This run uses the ASAP7 PDK with modified .lib files. The gates' delay, capacitance and power values were changed, so the results differ from those of the original ASAP7. The other PDK files (.lef, .gds, wire RC) are unchanged.

--- config.mk ---
export PLATFORM = asap7
export DESIGN_NAME = uart_frame_parser
export DESIGN_NICKNAME = d
export VERILOG_FILES = /design/src/rtl/uart_frame_pkg.sv /design/src/rtl/uart_frame_parser.sv
export SDC_FILE = /design/constraint.sdc
export NUM_CORES = 1
export LEC_CHECK = 0
export BC_NLDM_LIB_FILES = /design/modified/asap7sc7p5t_AO_RVT_FF_nldm_211120.lib /design/modified/asap7sc7p5t_INVBUF_RVT_FF_nldm_220122.lib /design/modified/asap7sc7p5t_OA_RVT_FF_nldm_211120.lib /design/modified/asap7sc7p5t_SIMPLE_RVT_FF_nldm_211120.lib /design/modified/asap7sc7p5t_SEQ_RVT_FF_nldm_220123.lib
export BUFFER_PORTS_ARGS = -buffer_cell BUFx4_ASAP7_75t_R
export CORE_MARGIN = 1
export CORE_UTILIZATION = 55
export CORNER = BC
export DETAILED_ROUTE_END_ITERATION = 12
export MAX_ROUTING_LAYER = M5
export PLACE_DENSITY = 0.88
export SYNTH_ARGS = -nofsm -noshare
export SYNTH_HDL_FRONTEND = slang
export SYNTH_SLANG_ARGS = --single-unit
--- constraint.sdc ---
# times in ps, capacitances in fF
create_clock -name clk -period 650 [get_ports clk]
set_clock_uncertainty 20 [all_clocks]
set_input_delay 32.5 -clock clk [delete_from_list [all_inputs] [get_ports clk]]
set_output_delay 32.5 -clock clk [all_outputs]
set_load 2 [all_outputs]
--- src/rtl/uart_frame_pkg.sv ---
// Shared definitions for the road-status UART frame: sync byte, byte layout,
// parser states and the decoded field record used by both ends of the link.
package uart_frame_pkg;

   localparam logic [7:0]  HEADER    = 8'hAB;
   localparam int unsigned FRAME_LEN = 12;

   // Byte positions within a frame; hi bytes carry bits [9:8] in [1:0].
   localparam logic [3:0] IDX_HEADER   = 4'd0;
   localparam logic [3:0] IDX_RED      = 4'd1;
   localparam logic [3:0] IDX_GREEN    = 4'd2;
   localparam logic [3:0] IDX_XMIN_HI  = 4'd3;
   localparam logic [3:0] IDX_XMIN_LO  = 4'd4;
   localparam logic [3:0] IDX_XMAX_HI  = 4'd5;
   localparam logic [3:0] IDX_XMAX_LO  = 4'd6;
   localparam logic [3:0] IDX_YMIN_HI  = 4'd7;
   localparam logic [3:0] IDX_YMIN_LO  = 4'd8;
   localparam logic [3:0] IDX_YMAX_HI  = 4'd9;
   localparam logic [3:0] IDX_YMAX_LO  = 4'd10;
   localparam logic [3:0] IDX_FLAGS    = 4'(FRAME_LEN - 1);

   typedef enum logic {HUNT, COLLECT} state_t;

   typedef struct packed {
      logic [9:0] x_min;
      logic [9:0] x_max;
      logic [9:0] y_min;
      logic [9:0] y_max;
      logic [4:0] red_left_time;
      logic [4:0] green_left_time;
      logic       traffic_light;
      logic       human_violation;
      logic       car_violation;
      logic       traffic_amount;
   } road_frame_t;

   // Reserved bits that must be zero for the byte at position idx.
   function automatic logic byte_ok(input logic [3:0] idx, input logic [7:0] b);
      logic ok;
      case (idx)
         IDX_RED, IDX_GREEN:                            ok = (b[7:5] == 3'b000);
         IDX_XMIN_HI, IDX_XMAX_HI,
         IDX_YMIN_HI, IDX_YMAX_HI:                      ok = (b[7:2] == 6'b000000);
         IDX_FLAGS:                                     ok = (b[3:0] == 4'b0000);
         default:                                       ok = 1'b1;
      endcase
      return ok;
   endfunction

endpackage

--- src/rtl/uart_frame_parser.sv ---
// Receive-side decoder for the 12-byte road-status frame. Hunts for the
// header, collects and checks the payload into a shadow record, and only
// publishes the field set once the whole frame has passed.
module uart_frame_parser
   import uart_frame_pkg::*;
#(
   parameter int unsigned TIMEOUT_CYC = 50000
) (
   input  logic       clk,
   input  logic       reset,
   input  logic       in_valid,
   input  logic [7:0] in_data,
   output logic [9:0] x_min,
   output logic [9:0] x_max,
   output logic [9:0] y_min,
   output logic [9:0] y_max,
   output logic [4:0] red_left_time,
   output logic [4:0] green_left_time,
   output logic       traffic_light,
   output logic       human_violation,
   output logic       car_violation,
   output logic       traffic_amount,
   output logic       frame_valid,
   output logic       frame_err,
   output logic [7:0] frame_cnt,
   output logic [7:0] err_cnt
);

   localparam int unsigned TW = $clog2(TIMEOUT_CYC + 1);

   state_t      state_q, state_d;
   logic [3:0]  idx_q, idx_d;
   logic [TW-1:0] tmo_q, tmo_d;
   road_frame_t shadow_q, shadow_d;
   road_frame_t frame_q, frame_d;
   logic        valid_q, valid_d;
   logic        err_q, err_d;
   logic [7:0]  fcnt_q, fcnt_d;
   logic [7:0]  ecnt_q, ecnt_d;

   // Next-state: frame sequencing, shadow capture, publish and abort.
   always_comb begin
      state_d  = state_q;
      idx_d    = idx_q;
      tmo_d    = tmo_q;
      shadow_d = shadow_q;
      frame_d  = frame_q;
      valid_d  = 1'b0;
      err_d    = 1'b0;
      fcnt_d   = fcnt_q;
      ecnt_d   = ecnt_q;

      case (state_q)
         HUNT: begin
            tmo_d = '0;
            idx_d = IDX_HEADER;
            if (in_valid && in_data == HEADER) begin
               state_d = COLLECT;
               idx_d   = IDX_RED;
            end
         end

         COLLECT: begin
            if (in_valid) begin
               // A byte always wins over a timeout landing in the same cycle.
               tmo_d = '0;
               if (!byte_ok(idx_q, in_data)) begin
                  err_d    = 1'b1;
                  shadow_d = '0;
                  if (ecnt_q != 8'hFF) ecnt_d = ecnt_q + 8'd1;
                  // The offending byte may itself be the next frame's header.
                  if (in_data == HEADER) begin
                     state_d = COLLECT;
                     idx_d   = IDX_RED;
                  end else begin
                     state_d = HUNT;
                     idx_d   = IDX_HEADER;
                  end
               end else if (idx_q == IDX_FLAGS) begin
                  frame_d                 = shadow_q;
                  frame_d.traffic_light   = in_data[7];
                  frame_d.human_violation = in_data[6];
                  frame_d.car_violation   = in_data[5];
                  frame_d.traffic_amount  = in_data[4];
                  valid_d  = 1'b1;
                  fcnt_d   = fcnt_q + 8'd1;
                  shadow_d = '0;
                  state_d  = HUNT;
                  idx_d    = IDX_HEADER;
               end else begin
                  case (idx_q)
                     IDX_RED:     shadow_d.red_left_time   = in_data[4:0];
                     IDX_GREEN:   shadow_d.green_left_time = in_data[4:0];
                     IDX_XMIN_HI: shadow_d.x_min[9:8]      = in_data[1:0];
                     IDX_XMIN_LO: shadow_d.x_min[7:0]      = in_data;
                     IDX_XMAX_HI: shadow_d.x_max[9:8]      = in_data[1:0];
                     IDX_XMAX_LO: shadow_d.x_max[7:0]      = in_data;
                     IDX_YMIN_HI: shadow_d.y_min[9:8]      = in_data[1:0];
                     IDX_YMIN_LO: shadow_d.y_min[7:0]      = in_data;
                     IDX_YMAX_HI: shadow_d.y_max[9:8]      = in_data[1:0];
                     IDX_YMAX_LO: shadow_d.y_max[7:0]      = in_data;
                     default: ;
                  endcase
                  idx_d = idx_q + 4'd1;
               end
            end else if (tmo_q == TW'(TIMEOUT_CYC - 1)) begin
               err_d    = 1'b1;
               shadow_d = '0;
               tmo_d    = '0;
               if (ecnt_q != 8'hFF) ecnt_d = ecnt_q + 8'd1;
               state_d  = HUNT;
               idx_d    = IDX_HEADER;
            end else begin
               tmo_d = tmo_q + 1'b1;
            end
         end

         default: begin
            state_d = HUNT;
            idx_d   = IDX_HEADER;
         end
      endcase
   end

   // State, shadow, published fields and counters.
   always_ff @(posedge clk or posedge reset) begin
      if (reset) begin
         state_q  <= HUNT;
         idx_q    <= IDX_HEADER;
         tmo_q    <= '0;
         shadow_q <= '0;
         frame_q  <= '0;
         valid_q  <= 1'b0;
         err_q    <= 1'b0;
         fcnt_q   <= 8'd0;
         ecnt_q   <= 8'd0;
      end else begin
         state_q  <= state_d;
         idx_q    <= idx_d;
         tmo_q    <= tmo_d;
         shadow_q <= shadow_d;
         frame_q  <= frame_d;
         valid_q  <= valid_d;
         err_q    <= err_d;
         fcnt_q   <= fcnt_d;
         ecnt_q   <= ecnt_d;
      end
   end

   assign x_min           = frame_q.x_min;
   assign x_max           = frame_q.x_max;
   assign y_min           = frame_q.y_min;
   assign y_max           = frame_q.y_max;
   assign red_left_time   = frame_q.red_left_time;
   assign green_left_time = frame_q.green_left_time;
   assign traffic_light   = frame_q.traffic_light;
   assign human_violation = frame_q.human_violation;
   assign car_violation   = frame_q.car_violation;
   assign traffic_amount  = frame_q.traffic_amount;
   assign frame_valid     = valid_q;
   assign frame_err       = err_q;
   assign frame_cnt       = fcnt_q;
   assign err_cnt         = ecnt_q;

endmodule

--- asap7_excerpts/config.mk ---
# Some lines of asap7/config.mk
# The design's config.mk overrides what is set with ?=.
export DONT_USE_CELLS          = *x1p*_ASAP7* *xp*_ASAP7*
export DONT_USE_CELLS          += SDF* ICG*
export IO_PLACER_H             ?= M4
export IO_PLACER_V             ?= M5
export MIN_ROUTING_LAYER       ?= M2
export MIN_CLK_ROUTING_LAYER   ?= M4
export MAX_ROUTING_LAYER       ?= M7
--- asap7_excerpts/tech.lef ---
# Some lines of asap7/lef/asap7_tech_1x_201209.lef
LAYER M2
  TYPE ROUTING ;
  DIRECTION HORIZONTAL ;
  WIDTH 0.018 ;
  PITCH 0.045 0.036 ;
END M2
LAYER M3
  TYPE ROUTING ;
  DIRECTION VERTICAL ;
  PITCH 0.036 ;
  WIDTH 0.018 ;
END M3
LAYER M4
  TYPE ROUTING ;
  DIRECTION HORIZONTAL ;
  PITCH 0.048 ;
  WIDTH 0.024 ;
END M4
LAYER M5
  TYPE ROUTING ;
  DIRECTION VERTICAL ;
  PITCH 0.048 ;
  WIDTH 0.024 ;
END M5
LAYER M6
  TYPE ROUTING ;
  DIRECTION HORIZONTAL ;
  PITCH 0.064 ;
  WIDTH 0.032 ;
END M6
LAYER M7
  TYPE ROUTING ;
  DIRECTION VERTICAL ;
  PITCH 0.064 ;
  WIDTH 0.032 ;
  TYPE ROUTING ;
  DIRECTION VERTICAL ;
END M7
# Some lines of asap7/lef/asap7sc7p5t_28_R_1x_220121a.lef
SITE asap7sc7p5t
  CLASS CORE ;
  SIZE 0.054 BY 0.270 ;
END asap7sc7p5t
--- asap7_excerpts/setRC.tcl ---
# Some lines of asap7/setRC.tcl
# Resistance in kohm and capacitance in fF, per um of wire. Final timing uses extracted values instead.
set_layer_rc -layer M2 -resistance 4.62311E-02 -capacitance 1.84542E-01
set_layer_rc -layer M3 -resistance 3.63251E-02 -capacitance 1.53955E-01
set_layer_rc -layer M4 -resistance 2.03083E-02 -capacitance 1.89434E-01
set_layer_rc -layer M5 -resistance 1.93005E-02 -capacitance 1.71593E-01
set_layer_rc -layer M6 -resistance 1.18619E-02 -capacitance 1.76146E-01
set_layer_rc -layer M7 -resistance 1.25311E-02 -capacitance 1.47030E-01
set_wire_rc -signal -resistance 3.23151E-02 -capacitance 1.73323E-01
set_wire_rc -clock -resistance 5.13971E-02 -capacitance 1.44549E-01
--- asap7_excerpts/modified/cells.lib ---
/* modified .lib (not the original values) */
/* Excerpt of the modified library that the flow read. Cells: for some kinds of gate, the type with
   the most instances after synthesis (run 1). It also covers part of the worst setup path after
   synthesis (run 1). Delay tables are given for some arcs of that path, cut to the rows and columns
   near its slews and loads. Further tables are examples, with their first few index points only.
   All files have the units and conditions of the first. Other cells, attributes and tables are
   omitted. */
/* /design/modified/asap7sc7p5t_AO_RVT_FF_nldm_211120.lib (modified) */
library (asap7sc7p5t_AO_RVT_FF_nldm_211120) {
  delay_model : table_lookup;
  capacitive_load_unit (1,ff);
  leakage_power_unit : "1pW";
  time_unit : "1ps";
  voltage_unit : "1V";
  nom_voltage : 0.77;
  lu_table_template (delay_template_7x7_x1) {
    variable_1 : input_net_transition;
    variable_2 : total_output_net_capacitance;
  }
  cell (AO21x1_ASAP7_75t_R) {
    area : 0.08748;
    leakage_power () {
      value : 121.382;
    }
    pin (Y) {
      direction : output;
      function : "(A1 * A2) + (B)";
      timing () {
        related_pin : "A1";
        timing_sense : positive_unate;
        timing_type : combinational;
        cell_rise (delay_template_7x7_x1) {
          index_1 ("5, 10, 20");
          index_2 ("0.72, 1.44, 2.88");
          values ( \
            "19.5657, 23.1752, 29.6403", \
            "20.9589, 24.5742, 31.0308", \
            "23.2655, 26.947, 33.4722" \
          );
        }
      }
    }
    pin (A1) {
      direction : input;
      capacitance : 0.595208;
      rise_capacitance : 0.595208;
      fall_capacitance : 0.587133;
    }
    pin (A2) {
      direction : input;
      capacitance : 0.608806;
      rise_capacitance : 0.608806;
      fall_capacitance : 0.608641;
    }
    pin (B) {
      direction : input;
      capacitance : 0.609084;
      rise_capacitance : 0.601745;
      fall_capacitance : 0.609084;
    }
  }
}
/* /design/modified/asap7sc7p5t_INVBUF_RVT_FF_nldm_220122.lib (modified) */
library (asap7sc7p5t_INVBUF_RVT_FF_nldm_211120) {
  lu_table_template (delay_template_7x7_x1) {
    variable_1 : input_net_transition;
    variable_2 : total_output_net_capacitance;
  }
  power_lut_template (power_template_7x7_x1) {
    variable_1 : input_transition_time;
    variable_2 : total_output_net_capacitance;
  }
  cell (BUFx2_ASAP7_75t_R) {
    area : 0.0729;
    leakage_power () {
      value : 75.6714;
    }
    pin (Y) {
      direction : output;
      function : "A";
      timing () {
        related_pin : "A";
        timing_sense : positive_unate;
        timing_type : combinational;
        cell_rise (delay_template_7x7_x1) {
          index_1 ("5, 10");
          index_2 ("1.44, 2.88");
          values ( \
            "13.3463, 15.7516", \
            "14.95, 17.3492" \
          );
        }
      }
    }
    pin (A) {
      direction : input;
      capacitance : 0.571272;
      rise_capacitance : 0.571272;
      fall_capacitance : 0.570939;
    }
  }
  cell (INVx1_ASAP7_75t_R) {
    area : 0.04374;
    leakage_power () {
      value : 29.3546;
    }
    pin (Y) {
      direction : output;
      function : "!A";
      timing () {
        related_pin : "A";
        timing_sense : negative_unate;
        timing_type : combinational;
        cell_rise (delay_template_7x7_x1) {
          index_1 ("5, 10");
          index_2 ("0.72, 1.44, 2.88");
          values ( \
            "6.17767, 8.52665, 13.1263", \
            "7.93568, 10.5269, 15.1058" \
          );
        }
      }
      internal_power () {
        related_pin : "A";
        rise_power (power_template_7x7_x1) {
          index_1 ("5, 10, 20");
          index_2 ("0.72, 1.44");
          values ( \
            "0.187337, 0.19294", \
            "0.180373, 0.183745", \
            "0.182806, 0.184123" \
          );
        }
      }
    }
    pin (A) {
      direction : input;
      capacitance : 0.581159;
      rise_capacitance : 0.581126;
      fall_capacitance : 0.581159;
    }
  }
}
/* /design/modified/asap7sc7p5t_OA_RVT_FF_nldm_211120.lib (modified) */
library (asap7sc7p5t_OA_RVT_FF_nldm_211120) {
  lu_table_template (delay_template_7x7_x1) {
    variable_1 : input_net_transition;
    variable_2 : total_output_net_capacitance;
  }
  power_lut_template (power_template_7x7_x1) {
    variable_1 : input_transition_time;
    variable_2 : total_output_net_capacitance;
  }
  cell (OA21x2_ASAP7_75t_R) {
    area : 0.10206;
    leakage_power () {
      value : 166.934;
    }
    pin (Y) {
      direction : output;
      function : "(A1 * B) + (A2 * B)";
      internal_power () {
        related_pin : "B";
        when : "(!A1 * A2)";
        rise_power (power_template_7x7_x1) {
          index_1 ("5, 10");
          index_2 ("1.44, 2.88");
          values ( \
            "0.384714, 0.402518", \
            "0.37426, 0.390882" \
          );
        }
      }
    }
    pin (A1) {
      direction : input;
      capacitance : 0.599806;
      rise_capacitance : 0.591816;
      fall_capacitance : 0.599806;
    }
    pin (A2) {
      direction : input;
      capacitance : 0.629035;
      rise_capacitance : 0.629035;
      fall_capacitance : 0.628968;
    }
    pin (B) {
      direction : input;
      capacitance : 0.617231;
      rise_capacitance : 0.617231;
      fall_capacitance : 0.610374;
    }
  }
  cell (OA31x2_ASAP7_75t_R) {
    area : 0.2187;
    pin (Y) {
      direction : output;
      function : "(A1 * B1) + (A2 * B1) + (A3 * B1)";
      timing () {
        related_pin : "A3";
        timing_sense : positive_unate;
        timing_type : combinational;
        cell_fall (delay_template_7x7_x1) {
          index_1 ("10, 20, 40");
          index_2 ("1.44, 2.88, 5.76");
          values ( \
            "33.7119, 38.4817, 46.3974", \
            "38.8996, 43.6509, 51.508", \
            "46.1466, 51.0538, 59.1734" \
          );
        }
      }
    }
    pin (A1) {
      direction : input;
      capacitance : 0.947553;
      rise_capacitance : 0.929969;
      fall_capacitance : 0.947553;
    }
    pin (A2) {
      direction : input;
      capacitance : 0.951731;
      rise_capacitance : 0.936296;
      fall_capacitance : 0.951731;
    }
    pin (A3) {
      direction : input;
      capacitance : 1.12393;
      rise_capacitance : 1.12393;
      fall_capacitance : 1.12239;
    }
    pin (B1) {
      direction : input;
      capacitance : 0.539479;
      rise_capacitance : 0.539479;
      fall_capacitance : 0.532181;
    }
  }
}
/* /design/modified/asap7sc7p5t_SIMPLE_RVT_FF_nldm_211120.lib (modified) */
library (asap7sc7p5t_SIMPLE_RVT_FF_nldm_250407) {
  lu_table_template (delay_template_7x7) {
    variable_1 : input_net_transition;
    variable_2 : total_output_net_capacitance;
  }
  cell (AND3x1_ASAP7_75t_R) {
    area : 0.08748;
    cell_leakage_power : 82.5373;
    leakage_power () {
      value : 82.5373;
    }
    pin (Y) {
      direction : output;
      function : "(A * B * C)";
      timing () {
        related_pin : "A";
        timing_sense : positive_unate;
        timing_type : combinational;
        cell_rise (delay_template_7x7) {
          index_1 ("5, 10");
          index_2 ("0.72, 1.44");
          values ( \
            "28.0602, 32.6207", \
            "30.2972, 34.8323" \
          );
        }
      }
    }
    pin (A) {
      direction : input;
      capacitance : 0.56839;
      rise_capacitance : 0.567607;
      fall_capacitance : 0.56839;
    }
    pin (B) {
      direction : input;
      capacitance : 0.532829;
      rise_capacitance : 0.532829;
      fall_capacitance : 0.52311;
    }
    pin (C) {
      direction : input;
      capacitance : 0.561513;
      rise_capacitance : 0.561513;
      fall_capacitance : 0.551126;
    }
  }
  cell (NAND2x1_ASAP7_75t_R) {
    area : 0.08748;
    cell_leakage_power : 72.2926;
    leakage_power () {
      value : 72.2926;
    }
    pin (Y) {
      direction : output;
      function : "(!A) + (!B)";
      timing () {
        related_pin : "A";
        timing_sense : negative_unate;
        timing_type : combinational;
        cell_rise (delay_template_7x7) {
          index_1 ("5, 10");
          index_2 ("0.72, 1.44");
          values ( \
            "8.45288, 10.6353", \
            "10.2394, 12.4349" \
          );
        }
      }
    }
    pin (A) {
      direction : input;
      capacitance : 1.07898;
      rise_capacitance : 1.07898;
      fall_capacitance : 1.04531;
    }
    pin (B) {
      direction : input;
      capacitance : 1.08055;
      rise_capacitance : 1.07894;
      fall_capacitance : 1.08055;
    }
  }
  cell (NOR2x1_ASAP7_75t_R) {
    area : 0.08748;
    cell_leakage_power : 55.5062;
    leakage_power () {
      value : 55.5062;
    }
    pin (Y) {
      direction : output;
      function : "(!A * !B)";
      timing () {
        related_pin : "A";
        timing_sense : negative_unate;
        timing_type : combinational;
        cell_rise (delay_template_7x7) {
          index_1 ("5, 10, 20");
          index_2 ("0.72, 1.44");
          values ( \
            "10.4339, 13.3389", \
            "12.3081, 15.3058", \
            "14.7226, 18.2967" \
          );
        }
      }
    }
    pin (A) {
      direction : input;
      capacitance : 1.02407;
      rise_capacitance : 0.989585;
      fall_capacitance : 1.02407;
    }
    pin (B) {
      direction : input;
      capacitance : 1.03794;
      rise_capacitance : 1.03794;
      fall_capacitance : 1.0361;
    }
  }
  cell (OR3x1_ASAP7_75t_R) {
    area : 0.08748;
    cell_leakage_power : 55.3331;
    leakage_power () {
      value : 55.3331;
    }
    pin (Y) {
      direction : output;
      function : "(A) + (B) + (C)";
    }
    pin (A) {
      direction : input;
      capacitance : 0.45105;
      rise_capacitance : 0.45105;
      fall_capacitance : 0.450202;
    }
    pin (B) {
      direction : input;
      capacitance : 0.423099;
      rise_capacitance : 0.415007;
      fall_capacitance : 0.423099;
    }
    pin (C) {
      direction : input;
      capacitance : 0.445925;
      rise_capacitance : 0.436882;
      fall_capacitance : 0.445925;
    }
  }
  cell (OR4x1_ASAP7_75t_R) {
    area : 0.10206;
    pin (Y) {
      direction : output;
      function : "(A) + (B) + (C) + (D)";
      timing () {
        related_pin : "C";
        timing_sense : positive_unate;
        timing_type : combinational;
        cell_fall (delay_template_7x7) {
          index_1 ("10, 20, 40");
          index_2 ("1.44, 2.88");
          values ( \
            "46.3253, 53.908", \
            "49.1644, 56.7475", \
            "54.1288, 61.8069" \
          );
        }
      }
    }
    pin (A) {
      direction : input;
      capacitance : 0.453282;
      rise_capacitance : 0.453282;
      fall_capacitance : 0.452212;
    }
    pin (B) {
      direction : input;
      capacitance : 0.423415;
      rise_capacitance : 0.415479;
      fall_capacitance : 0.423415;
    }
    pin (C) {
      direction : input;
      capacitance : 0.42251;
      rise_capacitance : 0.41377;
      fall_capacitance : 0.42251;
    }
    pin (D) {
      direction : input;
      capacitance : 0.435006;
      rise_capacitance : 0.425502;
      fall_capacitance : 0.435006;
    }
  }
  cell (OR5x1_ASAP7_75t_R) {
    area : 0.11664;
    pin (Y) {
      direction : output;
      function : "(A) + (B) + (C) + (D) + (E)";
      timing () {
        related_pin : "E";
        timing_sense : positive_unate;
        timing_type : combinational;
        cell_fall (delay_template_7x7) {
          index_1 ("10, 20");
          index_2 ("1.44, 2.88");
          values ( \
            "57.1729, 65.4845", \
            "59.5185, 67.8185" \
          );
        }
      }
    }
    pin (A) {
      direction : input;
      capacitance : 0.391465;
      rise_capacitance : 0.391465;
      fall_capacitance : 0.390151;
    }
    pin (B) {
      direction : input;
      capacitance : 0.36051;
      rise_capacitance : 0.352648;
      fall_capacitance : 0.36051;
    }
    pin (C) {
      direction : input;
      capacitance : 0.359127;
      rise_capacitance : 0.350884;
      fall_capacitance : 0.359127;
    }
    pin (D) {
      direction : input;
      capacitance : 0.359407;
      rise_capacitance : 0.350523;
      fall_capacitance : 0.359407;
    }
    pin (E) {
      direction : input;
      capacitance : 0.387538;
      rise_capacitance : 0.378088;
      fall_capacitance : 0.387538;
    }
  }
  cell (TIEHIx1_ASAP7_75t_R) {
    area : 0.04374;
    cell_leakage_power : 1.02052;
    leakage_power () {
      value : 1.02052;
    }
    pin (H) {
      direction : output;
      function : "1";
    }
  }
  cell (XNOR2x2_ASAP7_75t_R) {
    area : 0.16038;
    cell_leakage_power : 217.655;
    leakage_power () {
      value : 217.655;
    }
    pin (Y) {
      direction : output;
      function : "(A * B) + (!A * !B)";
      timing () {
        related_pin : "A";
        timing_sense : non_unate;
        timing_type : combinational;
        cell_rise (delay_template_7x7) {
          index_1 ("5, 10");
          index_2 ("1.44, 2.88, 5.76");
          values ( \
            "27.3706, 30.3636, 35.737", \
            "28.8957, 31.8958, 37.2639" \
          );
        }
      }
    }
    pin (A) {
      direction : input;
      capacitance : 0.725101;
      rise_capacitance : 0.720806;
      fall_capacitance : 0.725101;
    }
    pin (B) {
      direction : input;
      capacitance : 0.679608;
      rise_capacitance : 0.679608;
      fall_capacitance : 0.615205;
    }
  }
}
/* /design/modified/asap7sc7p5t_SEQ_RVT_FF_nldm_220123.lib (modified) */
library (asap7sc7p5t_SEQ_RVT_FF_nldm_220123) {
  lu_table_template (delay_template_7x7) {
    variable_1 : input_net_transition;
    variable_2 : total_output_net_capacitance;
  }
  power_lut_template (passive_power_template_7x1) {
    variable_1 : input_transition_time;
  }
  cell (DFFASRHQNx1_ASAP7_75t_R) {
    area : 0.37908;
    leakage_power () {
      value : 156.35;
    }
    pin (QN) {
      direction : output;
      function : "IQN";
      timing () {
        related_pin : "CLK";
        timing_sense : non_unate;
        timing_type : rising_edge;
        cell_fall (delay_template_7x7) {
          index_1 ("5, 10");
          index_2 ("2.88, 5.76");
          values ( \
            "90.7078, 109.396", \
            "93.6913, 112.374" \
          );
        }
      }
    }
    pin (CLK) {
      direction : input;
      capacitance : 0.347175;
      rise_capacitance : 0.347175;
      fall_capacitance : 0.347041;
      internal_power () {
        when : "(!D * !RESETN * !SETN * !QN)";
        rise_power (passive_power_template_7x1) {
          index_1 ("5, 10");
          values ( \
            "0.37464, 0.369219" \
          );
        }
      }
    }
    pin (D) {
      direction : input;
      capacitance : 0.430166;
      rise_capacitance : 0.430166;
      fall_capacitance : 0.428153;
    }
    pin (RESETN) {
      direction : input;
      capacitance : 0.554007;
      rise_capacitance : 0.554007;
      fall_capacitance : 0.552209;
    }
    pin (SETN) {
      direction : input;
      capacitance : 0.803477;
      rise_capacitance : 0.801856;
      fall_capacitance : 0.803477;
    }
    ff (IQN,IQNN) {
      clear : "!SETN";
      clocked_on : "CLK";
      next_state : "!D";
      preset : "!RESETN";
    }
  }
}
Results with the modified .lib:
# == Use of the excerpt's cells after synthesis (run 1) ==
# synth_cell_usage
cell,n,total_area_um2
DFFASRHQNx1,143,54.208
INVx1,132,5.774
AO21x1,64,5.599
OA21x2,59,6.022
AND3x1,35,3.062
BUFx2,29,2.114
NAND2x1,26,2.274
OR3x1,18,1.575
XNOR2x2,12,1.925
NOR2x1,9,0.787
OR4x1,8,0.816
OR5x1,4,0.467
OA31x2,1,0.219
TIEHIx1,1,0.044
types not in the excerpt (18),101,12.203
total,642,97.088

# == Cell delays on the worst setup path before layout (run 1) ==
# OpenSTA, ideal clock, no wires.
# synth_launch
path_type,reg2reg
launch_clk_at_ps,0.0
# synth_path_arcs
cell,pins,edges,input_slew_ps,fanout,output_load_fF,cell_delay_ps,out_arrival_ps
DFFASRHQNx1,CLK to QN,rise to fall,0.0,6,3.67,92.9,92.9
OR4x1,A to Y,fall to fall,59.3,3,2.07,62.7,155.5
OR4x1,C to Y,fall to fall,28.4,2,2.40,56.3,211.8
OA31x2,A3 to Y,fall to fall,30.7,6,4.92,53.3,265.1
OR2x6,B to Y,fall to fall,34.5,4,2.63,39.4,304.6
OR5x1,E to Y,fall to fall,15.8,2,2.49,64.6,369.2
OAI22x1,B2 to Y,fall to rise,33.4,1,0.43,28.3,397.5
# synth_path_end
arrival_ps,397.5
required_ps,594.0
path_slack_ps,196.5

Results with the modified .lib:
==> parameters.txt, run 1 <==
Parameter                              Value

Pwr
  LEAKAGE    68.9 nW
  Total Power Consumption    806 uW
  Seq pwr share    27.0%
  Total net switching power    146 uW
  VDD IR max    4.00 mV
  Internal    661 uW
  Logic pwr share    7.6%
  Switching power as a share of total power    18.1%
  PwrDens    6730 nW/um2
  Clock share of power    65.4%

Floorplanning
  Die ar.    234 um2
  Row count    48
  Ports    83
  Starting density of the core    56.6%
  Y dimension of the die    15.3 um
  Placeable Area    171 um2
  Die Width    15.3 um

STA
  Max Freq    1.89 GHz
  Max-slew violation total from the final report    0
  Setup TNS after final layout    0 ps
  Tcrit/Tclk final    81.2%
  Final setup violation count    0
  Number of endpoints with negative hold slack in the final report    0
  Max-slew headroom at the worst pin    44.3%
  Slew at the pin with the worst max-slew slack    178 ps
  Final critical-path required period    528 ps
  Unrepaired setup endpoints after global routing    no
  Crit path setup slack, layout    122 ps

Setup path
  Max Fanout on Critical Path    25
  Worst R2R Path Depth    6
  Register-to-register setup slack    122 ps
  Capturing element type of the critical path    flop
  Arr. time, crit path    559 ps
  Crit Path Class    reg -> reg
  Crit path required time    681 ps
  Critical Path, Cell by Cell    OR4x1 -> OR4x1 -> OA31x2 -> NOR2x2 -> OAI21x1 -> AO22x2
  Origin of the critical flop-to-flop path    tmo_q[0]
  Startpoint Class    flop
  Setup crit start    tmo_q[0]
  Max stage delay on crit path    102 ps
  Endpoint of the worst register-to-register path    shadow_q[31]
  Slowest stage cell, crit path    DFFASRHQNx1
  CP most frequent cell    OR4x1
  Critical path endpoint    shadow_q[31]

Status
  Status    finished, final reports clean

Layout
  Most frequent cells in the layout    143 x DFFASRHQNx1, 143 x TIEHIx1, 131 x INVx1, 83 x BUFx4, 64 x AO21x1
  Filler cell count    823
  P&R area growth vs syn    23.3%
  Final-stage net count    893
  Final Non-Filler Cells    991
  Util after Layout    69.8%
  Number of inserted diodes    0
  Fraction of final layout cells sized beyond drive strength 1    28.4%

Drt
  DRT antenna net count    0
  Initial drt markers    273
  Pre-Repair DR Iteration Count    4
  Total Routed Length    1.90 mm
  Routed length per placed instance    1.92 um
  DRC viols    0
  Routed vias/inst    6.86
  Via count    6797

Synthesis
  Post-synthesis sequential area ratio    55.8%
  Instance count of the mapped netlist    642
  Avg Synthesized Cell Area    0.151 um2
  Synth Register Bits    143
  Count of synthesis-stage warnings from yosys    1
  Count of different cell masters after synthesis    32
  Synthesized area    97.1 um2

Placement
  Placement-stage worst setup slack    141 ps
  Port bufs    82
  Placed cell count    936
  HPWL Detailed    1.30 mm
  Routability congestion estimate from global placement    0.666

CTS
  Clock root cell    BUFx4
  Post-cts gate resize count    0
  H-tree levels    4
  Clk buf depth    2
  Hold-fix buffer count after cts    23
  Worst-skew pair later-pin latency    65 ps
  TritonCTS clock tree    done
  Clock-pin slew of the registers on the worst-case setup and hold paths    11 ps
  Post-CTS Setup Inserts    0
  Number of buffers created by CTS    17
  Total number of clock tree sinks    143

Global route
  Pin count of the biggest net entering global routing    77
  Global-route wire length before repair    3.11 mm
  Overall overflow remaining after global route    0
  Combined global-route utilization of all metal layers    13.6%
  Vias in the first global route    6307

Job
  Number of maximum-capacitance constraint violations    0

Hold path
  Hold WC Path Type    in -> async
-- state kept, by name (all words and copies together) (netlist names), 4 cells and up --
signal and flops:
idx_q 4, err_cnt 8, red_left_time 5, x_max 10
frame_cnt 8, tmo_q 16, y_max 10, green_left_time 5
x_min 10, shadow_q 50, y_min 10
-- cells in the mapped netlist (all sizes together) --
cell type	n	area share, %
AO21	64	5.8
OR2	8	0.81
XNOR2	12	2.0
NOR2	10	0.96
DFFASRHQN	143	56
NAND2	26	2.3
AO222	1	0.18
OA21	59	6.2
AO32	30	3.6
OA31	1	0.23
OR3	18	1.6
OAI21	7	0.84
OR5	4	0.48
AND4	6	0.63
XOR2	2	0.33
NAND3	1	0.17
NOR3	2	0.33
AOI211	6	1.1
AOI21	4	0.48
OR4	8	0.84
AND2	15	1.4
BUF	30	2.3
TIEHI	1	0.045
AND3	35	3.2
AO22	14	2.1
AO33	1	0.15
INV	132	5.9
OAI22	2	0.30
-- power groups by stage --
| stage | sequential [mW] | combinational, mW | clock, mW |
|---|---|---|---|
| after floorplan | 0.221 | 0.0445 | 0 |
| after global placement | 0.222 | 0.0541 | 0 |
| after detailed placement | 0.222 | 0.0545 | 0 |
| after CTS | 0.218 | 0.0602 | 0.528 |
| after global routing | 0.218 | 0.0643 | 0.539 |
| final | 0.217 | 0.0611 | 0.528 |
-- routing by layer --
layer | global-route usage [%] | wire length [um] | vias to the layer above
M1 | - | - | 2485
M2 | 23.3 | 592 | 3710
M3 | 21.7 | 1000 | 535
M4 | 3.21 | 244 | 67
M5 | 2.81 | 60 | 0
M6 | - | 0 | 0
M7 | - | 0 | -
-- critical path: cells and delay by family (launching register included) --
family	cells	cell delay, ps
compound gates	3	192
simple gates	3	189
flops	1	102
-- worst min-delay path by stage --
stage,from,depth (start not counted),slack [ps],endpoint
2_1_floorplan,in_data[1],2,15,shadow_q[43]
3_3_place_gp,reset,2,24,x_min[5]
3_5_place_dp,reset,2,24,x_min[3]
4_1_cts,in_valid,4,0.1,tmo_q[0]
5_1_grt,in_data[5],4,1,shadow_q[19]
6_report,reset,6,2,tmo_q[15]
-- cell type report --
cell class | instances | area (um2) | area share (%)
tie | 143 | 6.25 | 5.22
sequential | 143 | 54.2 | 45.3
multi-input combinational | 336 | 34.9 | 29.1
clock buffer | 26 | 4.93 | 4.12
timing repair buffer | 109 | 10.4 | 8.68
inverter | 132 | 5.80 | 4.85
tap | 96 | 2.80 | 2.34
clock inverter | 6 | 0.496 | 0.414
-- stage by stage --
stage	hold WS, ps	area, um2
floorplan	14.6	103
global placement	23.8	113
detailed placement	24.5	113
CTS	0.124	120
global route	1.42	120
finish	1.52	120
-- cell families (layout without fill, tap and decap cells) --
kind of cell / count (synthesis) / after routing / share of synthesized area [%]
compound gates: 189 / 189 / 20.9
xor+xnor: 14 / 14 / 2.31
buf+inv: 162 / 273 / 8.21
flops: 143 / 143 / 55.8
other cells: 1 / 143 / 0.0451
simple gates: 133 / 133 / 12.7
Note: power is estimated with default switching activity, not from simulation.
==> run 2: changes to the inputs <==
--- a/config.mk
+++ b/config.mk
@@ -5,6 +5,7 @@
 export SDC_FILE = /design/constraint.sdc
 export NUM_CORES = 1
 export LEC_CHECK = 0
+export ABC_AREA = 1
 export BC_NLDM_LIB_FILES = /design/modified/asap7sc7p5t_AO_RVT_FF_nldm_211120.lib /design/modified/asap7sc7p5t_INVBUF_RVT_FF_nldm_220122.lib /design/modified/asap7sc7p5t_OA_RVT_FF_nldm_211120.lib /design/modified/asap7sc7p5t_SIMPLE_RVT_FF_nldm_211120.lib /design/modified/asap7sc7p5t_SEQ_RVT_FF_nldm_220123.lib
 export BUFFER_PORTS_ARGS = -buffer_cell BUFx4_ASAP7_75t_R
 export CORE_MARGIN = 1
@@ -12,7 +13,7 @@
 export CORNER = BC
 export DETAILED_ROUTE_END_ITERATION = 12
 export MAX_ROUTING_LAYER = M5
-export PLACE_DENSITY = 0.88
+export PLACE_DENSITY = 0.87
 export SYNTH_ARGS = -nofsm -noshare
 export SYNTH_HDL_FRONTEND = slang
 export SYNTH_SLANG_ARGS = --single-unit
==> constraint.sdc (replaced) <==
# times in ps, capacitances in fF
create_clock -name clk -period 505 [get_ports clk]
set_clock_uncertainty 20 [all_clocks]
set_input_delay 25.25 -clock clk [delete_from_list [all_inputs] [get_ports clk]]
set_output_delay 25.25 -clock clk [all_outputs]
set_load 2 [all_outputs]
Results with the modified .lib:
==> run 2 against run 1 <==
Combinational power rose to 4.7 times the previous value. Clock power rose by 32%. Utilization down 3.2 points. Synthesized area increased by 22%. Worst hold slack worse by 0.34 ps. Sequential power up 83%. Die area grew 19%. Power increased by 71%.
==> parameters.txt, run 2 <==
Parameter                              Value

Synthesis
  Synth Register Bits    143 (unchanged)
  Instance count of the mapped netlist    882 (+37%)
  Count of different cell masters after synthesis    26 (-19%)
  Synthesized area    119 um2 (+22%)
  Most instantiated library cell after synthesis    NAND2x1
  Main flop type after synthesis    DFFASRHQNx1
  Fraction of synthesized cell area taken by the top area cell type    45.7% (-10 points)
  Synth top area cells    DFFASRHQNx1 46%, NAND2x1 28%, NAND3x1 7.6%
  Largest area contributor in the synthesized netlist    DFFASRHQNx1
  Avg Synthesized Cell Area    0.134 um2 (-11%)
  Fraction of registers with async set or reset after synthesis    100% (unchanged)
  Count of synthesis-stage warnings from yosys    1 (unchanged)
  Post-synthesis sequential area ratio    45.7% (-10 points)
  Most frequent cells after synthesis    381 x NAND2x1, 166 x INVx1, 143 x DFFASRHQNx1, 56 x NAND3x1, 30 x NOR2x1

Global route
  Global-route wire length before repair    3.38 mm (+8.6%)
  Combined global-route utilization of all metal layers    12.1% (-1.5 points)
  Vias in the first global route    7155 (+13%)
  Pin count of the biggest net entering global routing    65 (-16%)
  Overall overflow remaining after global route    0 (unchanged)

Layout
  Register name with the most flops    shadow_q
  Util after Layout    66.7% (-3.2 points)
  Fraction of final layout cells sized beyond drive strength 1    17.8% (-11 points)
  Biggest regs    shadow_q x50, tmo_q x16
  Number of inserted diodes    0 (unchanged)
  P&R area growth vs syn    20.0%
  Final-stage net count    1149 (+29%)
  Max FFs per register    50 (unchanged)
  Most frequent cells in the layout    381 x NAND2x1, 165 x INVx1, 143 x DFFASRHQNx1, 143 x TIEHIx1, 83 x BUFx4
  Most frequent standard cell in the layout excluding fill and tap cells    NAND2x1

STA
  Crit path setup slack, layout    57.9 ps (-64.2 ps)
  Slew at the pin with the worst max-slew slack    171 ps (-7.53 ps)
  Max Freq    2.24 GHz (+18%)
  Max-slew violation total from the final report    0 (unchanged)
  Setup TNS after final layout    0 ps (unchanged)
  Max-slew headroom at the worst pin    46.6% (+2.4 points)
  Number of endpoints with negative hold slack in the final report    0 (unchanged)
  Final setup violation count    0 (unchanged)
  Final critical-path required period    447 ps (-80.8 ps)
  Tcrit/Tclk final    88.5% (+7.3 points)
  Unrepaired setup endpoints after global routing    no

Floorplanning
  Die ar.    278 um2 (+19%)
  Y dimension of the die    16.7 um (+9.1%)
  Starting density of the core    55.5% (-1.1 points)
  Placeable Area    213 um2 (+24%)
  Ports    83 (unchanged)
  Row count    54 (+13%)
  Die Width    16.7 um (+9.1%)

CTS
  Post-CTS Setup Inserts    0 (unchanged)
  Worst-skew pair later-pin latency    64 ps (about the same)
  Total number of clock tree sinks    143 (unchanged)
  Hold-fix buffer count after cts    27 (+17%)
  Post-cts gate resize count    0 (unchanged)
  Clock root cell    BUFx4
  Number of buffers created by CTS    17 (unchanged)
  TritonCTS clock tree    done
  Clock-pin slew of the registers on the worst-case setup and hold paths    11 ps (about the same)
  H-tree levels    4 (unchanged)
  Clk buf depth    2 (unchanged)

Setup path
  Setup crit start    idx_q[1]
  Origin of the critical flop-to-flop path    idx_q[1]
  Slowest stage cell, crit path    DFFASRHQNx1
  Worst R2R Path Depth    10 (+4)
  Max Fanout on Critical Path    62 (+150%)
  Crit path required time    522 ps (-159 ps)
  Arr. time, crit path    464 ps (-95 ps)
  Crit Path Class    reg -> reg
  CP most frequent cell    NAND2x2
  Capturing element type of the critical path    flop
  Total stage count of the critical path    10 (+4)
  Startpoint Class    flop
  Family with the most delay on the worst path    simple AND/OR/NAND/NOR gates
  Max stage delay on crit path    122 ps (+20 ps)
  Total buffers and inverters traversed by the critical path    2 (+2)
  Critical Path, Cell by Cell    NOR2x2 -> NAND2x2 -> NOR2x2 -> NAND2x1 -> NAND3x2 -> NAND2x2 -> INVx2 -> NAND2x2 -> BUFx6f -> XOR2x2

Pwr
  Logic pwr share    20.8% (+13 points)
  Switching power as a share of total power    21.6% (+3.5 points)
  Total Power Consumption    1.38 mW (+71%)
  Seq pwr share    28.7% (+1.7 points)
  LEAKAGE    70.6 nW (+2.4%)
  Clock share of power    50.5% (-15 points)
  VDD IR max    5.25 mV (+31%)
  Internal    1.08 mW (+64%)
  PwrDens    9720 nW/um2 (+44%)
  Total net switching power    299 uW (+100%)

Placement
  Placement-stage worst setup slack    66.9 ps (-74.0 ps)
  Routability congestion estimate from global placement    0.666 (about the same)
  HPWL Detailed    1.43 mm (+9.4%)
  Port bufs    82 (unchanged)

Drt
  DRT antenna net count    0 (unchanged)
  Via count    7447 (+9.6%)
  Initial drt markers    172 (-37%)
  Pre-Repair DR Iteration Count    4 (unchanged)
  Routed vias/inst    5.92 (-14%)
  Total Routed Length    2.04 mm (+7.6%)
  Routed length per placed instance    1.62 um (-15%)
  DRC viols    0 (unchanged)

Status
  Status    finished, final reports clean

Job
  Number of maximum-capacitance constraint violations    0 (unchanged)

Hold path
  Hold WC Path Type    in -> async
-- run 2: stage by stage --
step / instance area, um2 / cells / hold WS, ps
floorplan: 125 / 1024 / -1.11
global placement: 135 / 1199 / 22.0
detailed placement: 135 / 1199 / 21.2
CTS: 142 / 1257 / 0.395
global route: 142 / 1258 / 0.871
finish: 142 / 1258 / 1.18
-- run 2: layout make-up --
type                       instances  area [um2]
fill                            1064        71.1
tie                              143        6.25
tap                              108        3.15
inverter                         179        8.08
multi-input combinational        535        53.8
clock buffer                      29        5.28
timing repair buffer             119        11.4
clock inverter                     2       0.146
sequential                       143        54.2
-- run 2: kinds of logic (layout without fill, tap and decap cells) --
family / count (synthesis) / count (layout) / share of synthesized area, %
buffers and inverters: 203 / 329 / 8.87
AO/OA/AOI/OAI: 12 / 12 / 1.11
flip-flops: 143 / 143 / 45.7
XOR/XNOR: 19 / 19 / 2.57
AND/OR/NAND/NOR: 504 / 504 / 41.7
other: 1 / 143 / 0.0369
-- run 2: per-layer routing --
metal  up-vias  wire length [um]  track usage (%)
M7           -                 0                -
M1        2911                 -                -
M4          61               203             2.89
M3         388              1050             19.2
M2        4087               742             21.1
M5           0                46             2.12
M6           0                 0                -
-- run 2: worst paths after layout --
check / endpoint / slack (ps)
worst max-delay path: frame_cnt[0] / 58
worst min-delay path: shadow_q[29] / 1
worst max register to register: frame_cnt[0] / 58
worst min register to register: red_left_time[4] / 58
max in group asynchronous: x_max[2] / 349
min in group clk: shadow_q[46] / 1
-- run 2: power by group through the flow --
stage / combinational, mW / clock [mW] / sequential [mW]
4_1_cts: 0.287 / 0.701 / 0.397
5_1_grt: 0.299 / 0.715 / 0.399
3_3_place_gp: 0.276 / 0 / 0.403
3_5_place_dp: 0.279 / 0 / 0.404
2_1_floorplan: 0.245 / 0 / 0.402
6_report: 0.287 / 0.698 / 0.397
-- run 2: worst min-delay path: stages --
cell and delay, ps:
BUFx2 11, BUFx2 12, BUFx2 12, BUFx4 17, BUFx2 13, BUFx2 14, INVx3 22
